--- config.mk ---
export PLATFORM = ihp-sg13g2
export DESIGN_NAME = load_store_unit
export DESIGN_NICKNAME = d
export VERILOG_FILES = /design/src/rtl/lsu_pkg.sv /design/src/rtl/lsu_align.sv /design/src/rtl/load_store_unit.sv
export SDC_FILE = /design/constraint.sdc
export NUM_CORES = 1
export LEC_CHECK = 0
export BUFFER_PORTS_ARGS = -buffer_cell sg13g2_buf_2
export CORE_MARGIN = 22
export CORE_UTILIZATION = 50
export CTS_CLUSTER_DIAMETER = 150
export DETAILED_ROUTE_END_ITERATION = 8
export GPL_TIMING_DRIVEN = 1
export PLACE_DENSITY = 0.77
export SYNTH_ARGS = -nofsm -noshare
export SYNTH_HDL_FRONTEND = slang
export SYNTH_SLANG_ARGS = --single-unit
--- constraint.sdc ---
create_clock -name clk -period 5.6 [get_ports clk]
set_input_delay 0.28 -clock clk [delete_from_list [all_inputs] [get_ports clk]]
set_output_delay 0.28 -clock clk [all_outputs]
set_load 0.1 [all_outputs]
--- src/rtl/lsu_pkg.sv ---
// Shared definitions for the load/store unit: RV32I width codes, FSM states, request legality.
`default_nettype none

package lsu_pkg;

  localparam logic [2:0] F3_B  = 3'd0;
  localparam logic [2:0] F3_H  = 3'd1;
  localparam logic [2:0] F3_W  = 3'd2;
  localparam logic [2:0] F3_BU = 3'd4;
  localparam logic [2:0] F3_HU = 3'd5;

  typedef enum logic [1:0] {
    ST_IDLE  = 2'd0,
    ST_READ  = 2'd1,
    ST_WAIT  = 2'd2,
    ST_WRITE = 2'd3
  } lsu_state_e;

  // Width code in bits [1:0] is shared by signed and unsigned loads, so one alignment rule covers both.
  function automatic logic is_bad(input logic st, input logic [2:0] f3, input logic [1:0] off);
    logic illegal;
    logic mis;
    if (st) illegal = (f3 >= 3'd3);
    else    illegal = (f3 == 3'd3) || (f3 == 3'd6) || (f3 == 3'd7);
    mis = ((f3[1:0] == 2'd1) && off[0]) || ((f3[1:0] == 2'd2) && (off != 2'd0));
    return illegal || mis;
  endfunction

endpackage

`default_nettype wire

--- src/rtl/lsu_align.sv ---
// Combinational lane logic: load byte/half selection with extension, and store lane merge.
`default_nettype none

module lsu_align
  import lsu_pkg::*;
(
  input  logic [2:0]  i_funct3,
  input  logic [1:0]  i_off,
  input  logic [31:0] i_word,
  input  logic [31:0] i_wdata,
  output logic [31:0] o_load,
  output logic [31:0] o_merge
);

  logic [7:0]  w_byte;
  logic [15:0] w_half;

  assign w_byte = i_word[{i_off, 3'b000} +: 8];
  assign w_half = i_off[1] ? i_word[31:16] : i_word[15:0];

  always_comb begin
    o_load = i_word;
    case (i_funct3)
      F3_B:    o_load = {{24{w_byte[7]}}, w_byte};
      F3_H:    o_load = {{16{w_half[15]}}, w_half};
      F3_BU:   o_load = {24'd0, w_byte};
      F3_HU:   o_load = {16'd0, w_half};
      default: o_load = i_word;
    endcase
  end

  always_comb begin
    o_merge = i_word;
    case (i_funct3)
      F3_B: o_merge[{i_off, 3'b000} +: 8] = i_wdata[7:0];
      F3_H: begin
        if (i_off[1]) o_merge[31:16] = i_wdata[15:0];
        else          o_merge[15:0]  = i_wdata[15:0];
      end
      default: o_merge = i_wdata;
    endcase
  end

endmodule

`default_nettype wire

--- src/rtl/load_store_unit.sv ---
// RV32I load/store unit over a synchronous-read word RAM; sub-word stores use read-modify-write.
`default_nettype none

module load_store_unit
  import lsu_pkg::*;
#(
  parameter int ADDRESS_WIDTH = 10,
  parameter int DATA_WIDTH    = 32
) (
  input  logic                     clk,
  input  logic                     rst,
  input  logic                     req,
  output logic                     ready,
  input  logic                     store,
  input  logic [2:0]               funct3,
  input  logic [31:0]              addr,
  input  logic [DATA_WIDTH-1:0]    wdata,
  output logic [DATA_WIDTH-1:0]    rdata,
  output logic                     done,
  output logic                     err,
  output logic                     mem_we,
  output logic [ADDRESS_WIDTH-1:0] mem_a,
  output logic [DATA_WIDTH-1:0]    mem_wd,
  input  logic [DATA_WIDTH-1:0]    mem_rd
);

  lsu_state_e              r_state;
  lsu_state_e              w_next;
  logic                    r_store;
  logic [2:0]              r_funct3;
  logic [ADDRESS_WIDTH+1:0] r_addr;
  logic [DATA_WIDTH-1:0]   r_wd;
  logic [DATA_WIDTH-1:0]   r_rdata;
  logic                    r_done;
  logic                    r_err;
  logic                    w_accept;
  logic                    w_bad;
  logic [31:0]             w_load;
  logic [31:0]             w_merge;
  logic                    w_unused_addr;

  assign w_unused_addr = ^addr[31:ADDRESS_WIDTH+2];

  assign w_accept = req && (r_state == ST_IDLE);
  assign w_bad    = is_bad(store, funct3, addr[1:0]);

  assign ready  = (r_state == ST_IDLE);
  assign done   = r_done;
  assign err    = r_err;
  assign rdata  = r_rdata;
  assign mem_we = (r_state == ST_WRITE);
  assign mem_a  = r_addr[ADDRESS_WIDTH+1:2];
  assign mem_wd = r_wd;

  lsu_align u_align (
    .i_funct3 (r_funct3),
    .i_off    (r_addr[1:0]),
    .i_word   (mem_rd),
    .i_wdata  (r_wd),
    .o_load   (w_load),
    .o_merge  (w_merge)
  );

  always_ff @(posedge clk or posedge rst) begin
    if (rst) r_state <= ST_IDLE;
    else     r_state <= w_next;
  end

  always_comb begin
    w_next = r_state;
    case (r_state)
      ST_IDLE: begin
        if (w_accept && !w_bad) w_next = (store && funct3 == F3_W) ? ST_WRITE : ST_READ;
      end
      ST_READ:  w_next = ST_WAIT;
      ST_WAIT:  w_next = r_store ? ST_WRITE : ST_IDLE;
      ST_WRITE: w_next = ST_IDLE;
      default:  w_next = ST_IDLE;
    endcase
  end

  // r_wd holds the raw store data until WAIT replaces it with the merged word for sub-word stores.
  always_ff @(posedge clk or posedge rst) begin
    if (rst) begin
      r_store  <= 1'b0;
      r_funct3 <= 3'd0;
      r_addr   <= '0;
      r_wd     <= '0;
      r_rdata  <= '0;
      r_done   <= 1'b0;
      r_err    <= 1'b0;
    end else begin
      r_done <= 1'b0;
      r_err  <= 1'b0;
      if (w_accept) begin
        r_store  <= store;
        r_funct3 <= funct3;
        r_addr   <= addr[ADDRESS_WIDTH+1:0];
        r_wd     <= wdata;
        if (w_bad) begin
          r_done <= 1'b1;
          r_err  <= 1'b1;
        end
      end
      case (r_state)
        ST_WAIT: begin
          if (r_store) begin
            r_wd <= w_merge;
          end else begin
            r_rdata <= w_load;
            r_done  <= 1'b1;
          end
        end
        ST_WRITE: r_done <= 1'b1;
        default: ;
      endcase
    end
  end

endmodule

`default_nettype wire

==> summary.md, run 1 <==
| Metric | Value |
|---|---|
| Pre-CTS setup slack | about 3900 ps |
| Largest net degree at the start of global routing | 17 |
| Hold Violations, Final | 0 |
| Failing checks | max-fanout violations |
| Metal3 WL | 9760 um |
| Metal2 wire length | roughly 11000 um |
| DIE WIDTH | 174 um |
| Main flop type after synthesis | dfrbpq_1 |
| Register-to-register setup slack | 3900 ps |
| Postcts setup bufs | 0 |
| Via Count | 4447 |
| Share of layout cells above drive strength 1 | 0.268 |
| Tap Cells | 0 |
| TritonCTS clock tree | built |
| Distinct cell type count after synthesis | 29 |
| CP endpoint kind | flop |
| Worst VDD drop | 0.00577 V |
| PwrDens | 365 nW/um^2 |
| Worst-path clk slew | 40 ps |
| CTS Buf Count | 17 |
| Setup_tns | 0 ps |
| Cells after synthesis | between 500 and 600 |
| Total power | 3690 uW |
| Reg2Reg Depth | 7 |
| Fillcell total | between 800 and 900 |
| WP data required | between 5000 and 6000 ps |
| Routed length per instance | 32.0 um |
| Placed cell area | slightly below 10000 sq um |
| Final ANT Viol Nets | 0 |
| Initial antenna violation count | 0 |
| Max-Cap Viols | 0 |
| Routed wl Metal4 | approximately 1100 um |
| Die Span Y | 174 um |
| Worst Hold Launch | wdata[11] |
| Post-cts sizing count | 0 |
| Slew @ Worst Pin | ~500 ps |
| Core area | 16700 sq um |
| Max Root-Sink Buffers | 2 |
| Status | finished with violations |
| CP arrival | 1900 ps |
| Hold Path Class | in -> reg |
| Ys Warns | 1 |
| # nets final | ~790 |
| Family with the most delay on the worst path | buffers and inverters |
| Design Area, Final | a little over 10000 sq um |
| Vias in the first global route | 4603 |
| Rows | 34 |
| Worst reg2reg path endpoint | rdata[20] |
| Gpl congestion | just under 0.6 |
| Nature of the critical path startpoint | flop |
| DR DRC count | 0 |
| Global-route wire length before repair | about 33000 um |
| Period utilization | 0.303 |
| Syn-to-layout area delta | 19.7% |
| Initial detailed-routing violation count | 315 |
| Synthesized flop and latch total | 84 |
| H-tree Lvls | 4 |
| Achievable Freq | 0.588 GHz |
| Max-fanout violation count | 1 |
| Total GRT Usage | 0.0977 |
| CP peak stage delay | about 290 ps |
| Crit path from | r_addr[1] |
| Syn_nets | 608 |
| Syn avg cell area | 16.7 sq um |
| Number of hold buffers added after CTS | 0 |
| GRT overflow | 0 |
| Post-Syn Area | approximately 8400 sq um |
| CP Cell Sequence | buf_1, buf_1, mux4_1, a21oi_2, and2_1, buf_1, a22oi_1 |
| Die area | 30200 sq um |
| Via density per instance | approximately 6.4 |
| Detail Placement HPWL | 18200 um |
| PnR worst setup slack | 3900 ps |
| Crit-path slowest cell | mux4_1 |
| Crit path buffers/inverters | 3 |
| CTS root buf | buf_4 |
| Slew Viols, Final | 0 |
| Layout Cells excl Fill | 695 |
| Setup Viol. Count Final | 0 |
| RSZ-0062 raised after global routing | false |
| Clk Latency, worst-skew pair | 330 ps |
| IO buf count | between 150 and 200 |
| Crit Path Class | reg -> reg |
| Ant diodes | 0 |
| Minimum clock period | 1700 ps |
| Worst reg2reg startpoint | r_addr[1] |
| Max Clock Skew | 5.57 ps |
| Cell repeated most along the worst path | buf_1 |
| Slew HR | 0.800 |
| Placed Instances | 666 |
| DR pass1 iterations | 4 |
| Lkg Pwr | 0.467 uW |
| Final wirelength | 22300 um |
| Crit-path max FO | 8 |
| Initial core utilization | 0.506 |
| Io pins | around 180 |
| Uppermost layer routed | Metal5 |
| Clock sinks | 84 |
| Cells on Worst Hold Path | 3 |
| Sequential area share after synthesis | 0.488 |
| WHS Endpoint | mem_wd[11] |
==> worst max path at each step <==
stage,to,slack [ps],cells after the start
floorplan,done,3660,1
global placement,mem_wd[17],3950,6
detailed placement,mem_wd[16],3920,6
CTS,rdata[28],3950,7
global route,rdata[28],3810,7
finish,rdata[20],3900,7
==> where the power goes <==
part / switching [uW] / total, uW / internal (uW)
sequential: 143 / 1360 / 1220
combinational: 1450 / 1940 / 489
clock: 164 / 386 / 222
==> cells in the final DEF (no fill, tap or decap) <==
cell type | netlist | final
nor3_2 | 2 | 2
mux4_1 | 1 | 1
a21oi_1 | 17 | 17
dfrbpq_1 | 84 | 84
nand4_1 | 1 | 1
nor3_1 | 9 | 9
a221oi_1 | 9 | 9
inv_1 | 48 | 60
mux2_1 | 38 | 38
nor2b_1 | 6 | 6
o21ai_1 | 47 | 47
a21o_1 | 7 | 7
and2_1 | 7 | 7
buf_1 | 20 | 55
nand2b_2 | 1 | 1
a21oi_2 | 2 | 2
buf_2 | 18 | 160
nor2_1 | 20 | 20
nand3_1 | 1 | 1
buf_4 | 9 | 1
buf_8 | 5 | 16
nor2_2 | 3 | 3
a22oi_1 | 74 | 74
nand2_1 | 56 | 56
nand3b_1 | 8 | 8
nand2b_1 | 6 | 6
or2_1 | 3 | 3
nor2b_2 | 1 | 1
==> worst reg2reg max path: cells and delay by family (launching register included) <==
kind / cells / stage delay (ps)
buffers and inverters: 3 / 560
AO/OA/AOI/OAI: 2 / 290
multiplexers: 1 / 290
flip-flops: 1 / 250
AND/OR/NAND/NOR: 1 / 180
==> per-layer routing <==
metal   track usage  up-vias
Metal5            0        -
Metal4      0.00283       11
Metal3        0.153      182
Metal2        0.247     2067
Metal1            -     2187
==> logic make-up (layout without fill, tap and decap cells) <==
family	Yosys count	in the layout	synth area share
DFF	84	84	0.488
and+or+nand+nor	124	124	0.124
muxes	39	39	0.0863
AOI/OAI and AO/OA	156	156	0.194
buffers and inverters	102	292	0.108
==> synth_stat cells, drive strengths merged, types with 7 or more instances <==
| master | instances | area, sq um |
|---|---|---|
| a21o | 7 | 88.9 |
| a21oi | 19 | 183 |
| a221oi | 9 | 131 |
| a22oi | 74 | 803 |
| and2 | 7 | 63.5 |
| buf | 54 | 648 |
| dfrbpq | 84 | 4120 |
| inv | 48 | 261 |
| mux2 | 38 | 689 |
| nand2 | 56 | 406 |
| nand2b | 7 | 68.9 |
| nand3b | 8 | 102 |
| nor2 | 23 | 178 |
| nor2b | 7 | 67.1 |
| nor3 | 11 | 114 |
| o21ai | 47 | 426 |
==> cell type report <==
cell class / count / area [sq um] / area share
Clock buffer: 17 / 392 / 0.0388
Clock inverter: 12 / 65.3 / 0.00647
Inverter: 48 / 261 / 0.0259
Multi-Input combinational cell: 319 / 3410 / 0.338
Sequential cell: 84 / 4120 / 0.408
Timing Repair Buffer: 215 / 1850 / 0.183
==> registers in the layout, indices dropped and copies added, names as in the netlist <==
name,count
rdata,32
r_funct3,3
r_addr,12
mem_wd,32
done,1
r_state,2
err,1
r_store,1
==> metrics by stage <==
stage | utilization | hold WS [ps]
floorplan | - | 297
global placement | 0.579 | 271
detailed placement | 0.579 | 277
CTS | 0.606 | 95.3
global route | 0.606 | 105
finish | 0.606 | 113
No activity file was read; power rests on OpenSTA's default activity.
==> run 2: changes to the inputs <==
--- a/config.mk
+++ b/config.mk
@@ -5,13 +5,14 @@
 export SDC_FILE = /design/constraint.sdc
 export NUM_CORES = 1
 export LEC_CHECK = 0
+export ABC_AREA = 1
 export BUFFER_PORTS_ARGS = -buffer_cell sg13g2_buf_2
 export CORE_MARGIN = 22
 export CORE_UTILIZATION = 50
 export CTS_CLUSTER_DIAMETER = 150
 export DETAILED_ROUTE_END_ITERATION = 8
 export GPL_TIMING_DRIVEN = 1
-export PLACE_DENSITY = 0.77
+export PLACE_DENSITY = 0.76
 export SYNTH_ARGS = -nofsm -noshare
 export SYNTH_HDL_FRONTEND = slang
 export SYNTH_SLANG_ARGS = --single-unit
==> constraint.sdc (replaced) <==
create_clock -name clk -period 1.8 [get_ports clk]
set_input_delay 0.09 -clock clk [delete_from_list [all_inputs] [get_ports clk]]
set_output_delay 0.09 -clock clk [all_outputs]
set_load 0.1 [all_outputs]
==> run 2 against run 1 <==
Net effect:
- the flow still finishes with violations (max-fanout violations)
- sequential share of layout area fell by 5.0 points
- core utilization rose by 4.6 points
- fmax rose by 1.4%
- register-to-register slack got worse by 3800 ps
- synthesized cell count rose by 29%
- wire length rose by 9.5%
- cell area rose by 14%
- worst setup slack got worse by 3800 ps
- largest cell class unchanged
==> summary.md, run 2 <==
| Metric | Value |
|---|---|
| Main flop type after synthesis | dfrbpq_1 |
| Metal2 wire length | 13400 um (+19%) |
| Crit path buffers/inverters | 3 (unchanged) |
| Die Span Y | 178 um (+2.3%) |
| Tap Cells | 0 (unchanged) |
| Synthesized flop and latch total | 84 (unchanged) |
| Cells after synthesis | 649 (+29%) |
| H-tree Lvls | 4 (unchanged) |
| Crit-path max FO | 7 (-1) |
| Max-Cap Viols | 0 (unchanged) |
| Global-route wire length before repair | 36400 um (+10%) |
| GRT overflow | 0 (unchanged) |
| Achievable Freq | 0.597 GHz (+1.4%) |
| WHS | 22.0 ps (-90.9 ps) |
| CP peak stage delay | 410 ps (+120 ps) |
| Family with the most delay on the worst path | buffers and inverters |
| DR DRC count | 0 (unchanged) |
| Post-Syn Area | 8960 sq um (+6.2%) |
| TritonCTS clock tree | built |
| Design Area, Final | 11500 sq um (+14%) |
| Clock sinks | 84 (unchanged) |
| PwrDens | 746 nW/um^2 (+100%) |
| Final ANT Viol Nets | 0 (unchanged) |
| Slew Viols, Final | 0 (unchanged) |
| IO buf count | 160 (unchanged) |
| WP data required | 2000 ps (-3800 ps) |
| Io pins | 181 (unchanged) |
| Fillcell total | 947 (+5.6%) |
| Crit Path Class | reg -> reg |
| RSZ-0062 raised after global routing | false |
| Initial core utilization | 0.508 (+0.00118) |
| Via Count | 5188 (+17%) |
| Multi-input logic area | 4040 sq um (+18%) |
| Hold Violations, Final | 0 (unchanged) |
| Worst VDD drop | 0.0123 V (+110%) |
| Syn-to-layout area delta | 28.5% |
| Setup Viol. Count Final | 0 (unchanged) |
| Syn_nets | 752 (+24%) |
| Storage cell area | 4120 sq um (unchanged) |
| Distinct cell type count after synthesis | 25 (-14%) |
| Routed length per instance | 27.3 um (-15%) |
| Routed wl Metal4 | 1030 um (-9.0%) |
| Max Root-Sink Buffers | 2 (unchanged) |
| Count leader, synth | nand2_1 |
| Setup_tns | 0 ps (unchanged) |
| Initial antenna violation count | 0 (unchanged) |
| Final Core Density | 0.652 (+0.0463) |
| Layout Cells excl Fill | 892 (+28%) |
| Sequential area share after synthesis | 0.459 (-0.0288) |
| Max Clock Skew | 3.45 ps (-2.12 ps) |
| Period utilization | 0.931 (+0.627) |
| # nets final | 985 (+25%) |
| Cell taking the most area after synthesis | dfrbpq_1 |
| Minimum clock period | 1680 ps (-24.0 ps) |
| Clk Latency, worst-skew pair | 330 ps (about the same) |
| CP arrival | 1880 ps (-20 ps) |
| Syn avg cell area | 13.8 sq um (-17%) |
| Max-fanout violation count | 1 (unchanged) |
| Nature of the critical path startpoint | flop |
| CTS root buf | buf_4 |
| Total GRT Usage | 0.104 (+0.00590) |
| Worst-path clk slew | 30 ps (about the same) |
| Via density per instance | 5.82 (-9.1%) |
| Initial detailed-routing violation count | 253 (-20%) |
| Vias in the first global route | 5165 (+12%) |
| Ys Warns | 1 (unchanged) |
| Top cell type's share of synthesized area | 0.459 (-0.0288) |
| Share of layout cells above drive strength 1 | 0.228 (-0.0400) |
| DR pass1 iterations | 5 (+1) |
| Crit path from | r_funct3[1] |
| Leading cell types in the layout, fill and taps excluded | buf_2 (161), nand2_1 (108), dfrbpq_1 (84) |
| Failing checks | max-fanout violations |
| Metal3 WL | 9910 um (+1.6%) |
| Placed Instances | 822 (+23%) |
| Hold Path Class | in -> reg |
| Lkg Pwr | 0.452 uW (-3.2%) |
| Worst reg2reg startpoint | r_funct3[1] |
| Postcts setup bufs | 0 (unchanged) |
| Ant diodes | 0 (unchanged) |
| Core area | 17700 sq um (+6.0%) |
| Synth top area cells | dfrbpq_1 (46%), nand2_1 (8.7%), o21ai_1 (6.5%) |
| CTS Buf Count | 17 (unchanged) |
| CP endpoint kind | flop |
| Detail Placement HPWL | 19700 um (+7.8%) |
| Final wirelength | 24400 um (+9.5%) |
| Worst Hold Launch | wdata[19] |
| Placed cell area | 10400 sq um (+7.8%) |
| Cell repeated most along the worst path | a21oi_1 |
| Synth top cells by count | nand2_1 (108), dfrbpq_1 (84), o21ai_1 (64), inv_1 (61), nor2_1 (57) |
| Commonest non-fill, non-tap cell in the layout | buf_2 |
| Gpl congestion | 0.569 (-1.8%) |
| Crit-path slowest cell | dlygate4sd3_1 |
| CP Cell Sequence | buf_1, inv_1, nand2_1, a21oi_1, a22oi_1, dlygate4sd3_1, a21oi_1 |
| Uppermost layer routed | Metal4 |
| Rows | 35 (+2.9%) |
| Status | finished with violations |
| Slew HR | 0.838 (+0.0381) |
| Die area | 31600 sq um (+4.6%) |
| Largest net degree at the start of global routing | 17 (unchanged) |
| DIE WIDTH | 178 um (+2.3%) |
| Slew @ Worst Pin | 406 ps (-95.4 ps) |
[run 2: worst reg2reg max path: stages (launching register included)]
cell	delay, ps
dfrbpq_1	230
buf_1	160
inv_1	130
nand2_1	100
a21oi_1	290
a22oi_1	140
dlygate4sd3_1	410
a21oi_1	90
[run 2: logic make-up after synthesis]
logic type	synth area share
AND/OR/NAND/NOR	0.290
AO/OA/AOI/OAI	0.140
buffers and inverters	0.0903
flip-flops	0.459
multiplexers	0.0203
[run 2: where the power goes]
group | switching (uW) | internal [uW]
registers | 256 | 3340
clock network | 513 | 690
logic | 2890 | 904
total | 3660 | 4930
[run 2: metal layers]
metal | up-vias | GRT usage
Metal1 | 2633 | -
Metal2 | 2382 | 0.279
Metal3 | 173 | 0.147
Metal4 | 0 | 0.00406
Metal5 | - | 0
[run 2: timing repair]
action | in CTS | in global routing
endpoints found under the hold margin | 35 | 1
gates resized for setup | 0 | 0
hold buffers | 40 | 1
[run 2: final timing paths]
| check | end | slack (ps) | cells after the start |
|---|---|---|---|
| setup / recovery | rdata[4] | 120 | 7 |
| hold reg to reg | rdata[7] | 300 | 2 |
| setup reg to reg | rdata[4] | 120 | 7 |
| hold / removal | mem_wd[19] | 20 | 5 |
| max in group asynchronous | rdata[0] | 1200 | 4 |
| min in group asynchronous | rdata[18] | 90 | 2 |
[run 2: cell type report]
type | instances | area share
clock buffer | 17 | 0.0340
clock inverter | 12 | 0.00567
inverter | 65 | 0.0317
multi-input combinational | 455 | 0.350
sequential | 84 | 0.357
timing repair buffer | 259 | 0.221
[run 2: through the flow]
step                setup WS [ps]  power [uW]
finish                        124        8590
global placement              452        7280
global route                 42.7        8910
detailed placement            414        7330
CTS                           190        8620
floorplan                    47.5        6530
==> run 3: changes to the inputs <==
--- a/config.mk
+++ b/config.mk
@@ -5,14 +5,13 @@
 export SDC_FILE = /design/constraint.sdc
 export NUM_CORES = 1
 export LEC_CHECK = 0
-export ABC_AREA = 1
 export BUFFER_PORTS_ARGS = -buffer_cell sg13g2_buf_2
 export CORE_MARGIN = 22
 export CORE_UTILIZATION = 50
 export CTS_CLUSTER_DIAMETER = 150
 export DETAILED_ROUTE_END_ITERATION = 8
 export GPL_TIMING_DRIVEN = 1
-export PLACE_DENSITY = 0.76
+export PLACE_DENSITY = 0.77
 export SYNTH_ARGS = -nofsm -noshare
 export SYNTH_HDL_FRONTEND = slang
 export SYNTH_SLANG_ARGS = --single-unit
==> run 3 against run 2 <==
Net effect:
- the run still ends with max-fanout violations unresolved
- global-route usage up 0.077 points
- sequential cell count stayed put
- worst hold slack got worse by 14 ps
- critical path type unchanged
- critical endpoint is now mem_wd[1]
==> summary.md, run 3 (same netlist as run 1, synthesis figures left out) <==
| Metric | Value |
|---|---|
| DR DRC count | 0 (unchanged) |
| PwrDens | 1030 nW/um^2 (+38%) |
| Commonest non-fill, non-tap cell in the layout | buf_2 |
| Lkg Pwr | 0.429 uW (-5.2%) |
| Via Count | 4826 (-7.0%) |
| Rows | 34 (-2.9%) |
| Max Root-Sink Buffers | 2 (unchanged) |
| Failing checks | max-fanout violations |
| Die area | 30200 sq um (-4.4%) |
| Core area | 16700 sq um (-5.7%) |
| Pre-CTS setup slack | 366 ps (-48.0 ps) |
| Tap Cells | 0 (unchanged) |
| Slew @ Worst Pin | 437 ps (+30.7 ps) |
| Crit-path slowest cell | dlygate4sd3_1 |
| Crit Path Class | reg -> reg |
| Clk Latency, worst-skew pair | 340 ps (about the same) |
| Crit path from | r_state[1] |
| Via density per instance | 6.21 (+6.8%) |
| Reg2Reg Depth | 7 (unchanged) |
| Share of layout cells above drive strength 1 | 0.241 (+0.0131) |
| Syn-to-layout area delta | 34.9% |
| WP data required | 2010 ps (about the same) |
| GRT overflow | 0 (unchanged) |
| Vias in the first global route | 4848 (-6.1%) |
| Clock sinks | 84 (unchanged) |
| CTS Buf Count | 17 (unchanged) |
| Worst VDD drop | 0.0150 V (+22%) |
| # nets final | 870 (-12%) |
| Max Clock Skew | 6.18 ps (+2.73 ps) |
| Setup_tns | 0 ps (unchanged) |
| Achievable Freq | 0.599 GHz (+0.29%) |
| Detail Placement HPWL | 18200 um (-7.3%) |
| Worst Hold Launch | mem_rd[28] |
| Max-Cap Viols | 0 (unchanged) |
| Setup Viol. Count Final | 0 (unchanged) |
| Max-fanout violation count | 1 (unchanged) |
| Initial detailed-routing violation count | 406 (+60%) |
| Cells on Worst Hold Path | 3 (-2) |
| Worst reg2reg startpoint | r_state[1] |
| Total GRT Usage | 0.104 (+0.000767) |
| Initial core utilization | 0.506 (-0.00118) |
| DIE WIDTH | 174 um (-2.2%) |
| Status | finished with violations |
| Register-to-register setup slack | 130 ps (about the same) |
| Worst reg2reg path endpoint | mem_wd[1] |
| Largest net degree at the start of global routing | 17 (unchanged) |
| Nature of the critical path startpoint | flop |
| Leading cell types in the layout, fill and taps excluded | buf_2 (160), dfrbpq_1 (84), dlygate4sd3_1 (75) |
| Hold Violations, Final | 0 (unchanged) |
| Ant diodes | 0 (unchanged) |
| Final ANT Viol Nets | 0 (unchanged) |
| CTS root buf | buf_4 |
| TritonCTS clock tree | built |
| CP Cell Sequence | nor2_2, and2_1, buf_1, buf_1, a22oi_1, dlygate4sd3_1, o21ai_1 |
| Final wirelength | 23800 um (-2.3%) |
| Initial antenna violation count | 0 (unchanged) |
| Die Span Y | 174 um (-2.2%) |
| Placed cell area | 9660 sq um (-7.0%) |
| CP endpoint kind | flop |
| Worst-path clk slew | 40 ps (about the same) |
| Global-route wire length before repair | 35400 um (-2.8%) |
| Design Area, Final | 11400 sq um (-1.2%) |
| CP arrival | 1880 ps (about the same) |
| Total power | 11700 uW (+36%) |
| Gpl congestion | 0.579 (+1.8%) |
| Period utilization | 0.928 (-0.00273) |
| Hold Path Class | in -> reg |
| Io pins | 181 (unchanged) |
| IO buf count | 160 (unchanged) |
| WHS Endpoint | rdata[28] |
| DR pass1 iterations | 5 (unchanged) |
| PnR worst setup slack | 129 ps (+4.92 ps) |
| Routed length per instance | 30.7 um (+12%) |
| H-tree Lvls | 4 (unchanged) |
| Slew Viols, Final | 0 (unchanged) |
| Cell repeated most along the worst path | buf_1 |
| Crit-path max FO | 8 (+1) |
| Minimum clock period | 1670 ps (-4.92 ps) |
| Slew HR | 0.826 (-0.0122) |
| RSZ-0062 raised after global routing | false |
| CP peak stage delay | 420 ps (about the same) |
## run 3: worst max-delay path: cells and delay by family, from the launching register on
kind	cells	cell delay [ps]
AO/OA/AOI/OAI	2	210
flip-flops	1	240
AND/OR/NAND/NOR	2	290
buffers and inverters	3	800
## run 3: what timing repair did
action	CTS	global route
endpoints found under the hold margin	67	2
setup endpoints to repair	0	2
resized for setup	0	0
hold buffers	73	2
setup buffers	0	4
## run 3: power by group
| part | switching [uW] | total, uW | internal (uW) |
|---|---|---|---|
| logic | 4550 | 6230 | 1680 |
| clock network | 516 | 1210 | 691 |
| registers | 453 | 4250 | 3800 |
## run 3: worst max path at each step
stage / to / cells past startpoint
5_1_grt: mem_wd[1] / 7
4_1_cts: mem_wd[3] / 6
6_report: mem_wd[1] / 7
3_3_place_gp: rdata[22] / 7
2_1_floorplan: done / 1
3_5_place_dp: rdata[28] / 7
## run 3: per-layer routing
layer | vias up | GRT usage | wire (um)
Metal3 | 247 | 0.158 | 10200
Metal2 | 2221 | 0.270 | 11900
Metal1 | 2356 | - | -
Metal5 | - | 0 | 10
Metal4 | 2 | 0.00283 | 1630
## run 3: cell type report
| class | instances | area (sq um) |
|---|---|---|
| fill | 752 | 5280 |
| multi-input combinational | 319 | 3410 |
| sequential | 84 | 4120 |
| clock inverter | 12 | 65.3 |
| inverter | 48 | 261 |
| clock buffer | 17 | 392 |
| timing repair buffer | 297 | 3130 |
## run 3: stage by stage
stage,util,hold slack [ps],instances
floorplan,-,186,505
global placement,0.580,257,669
detailed placement,0.580,256,669
CTS,0.679,1.00,771
global route,0.683,1.50,777
finish,0.683,7.52,777
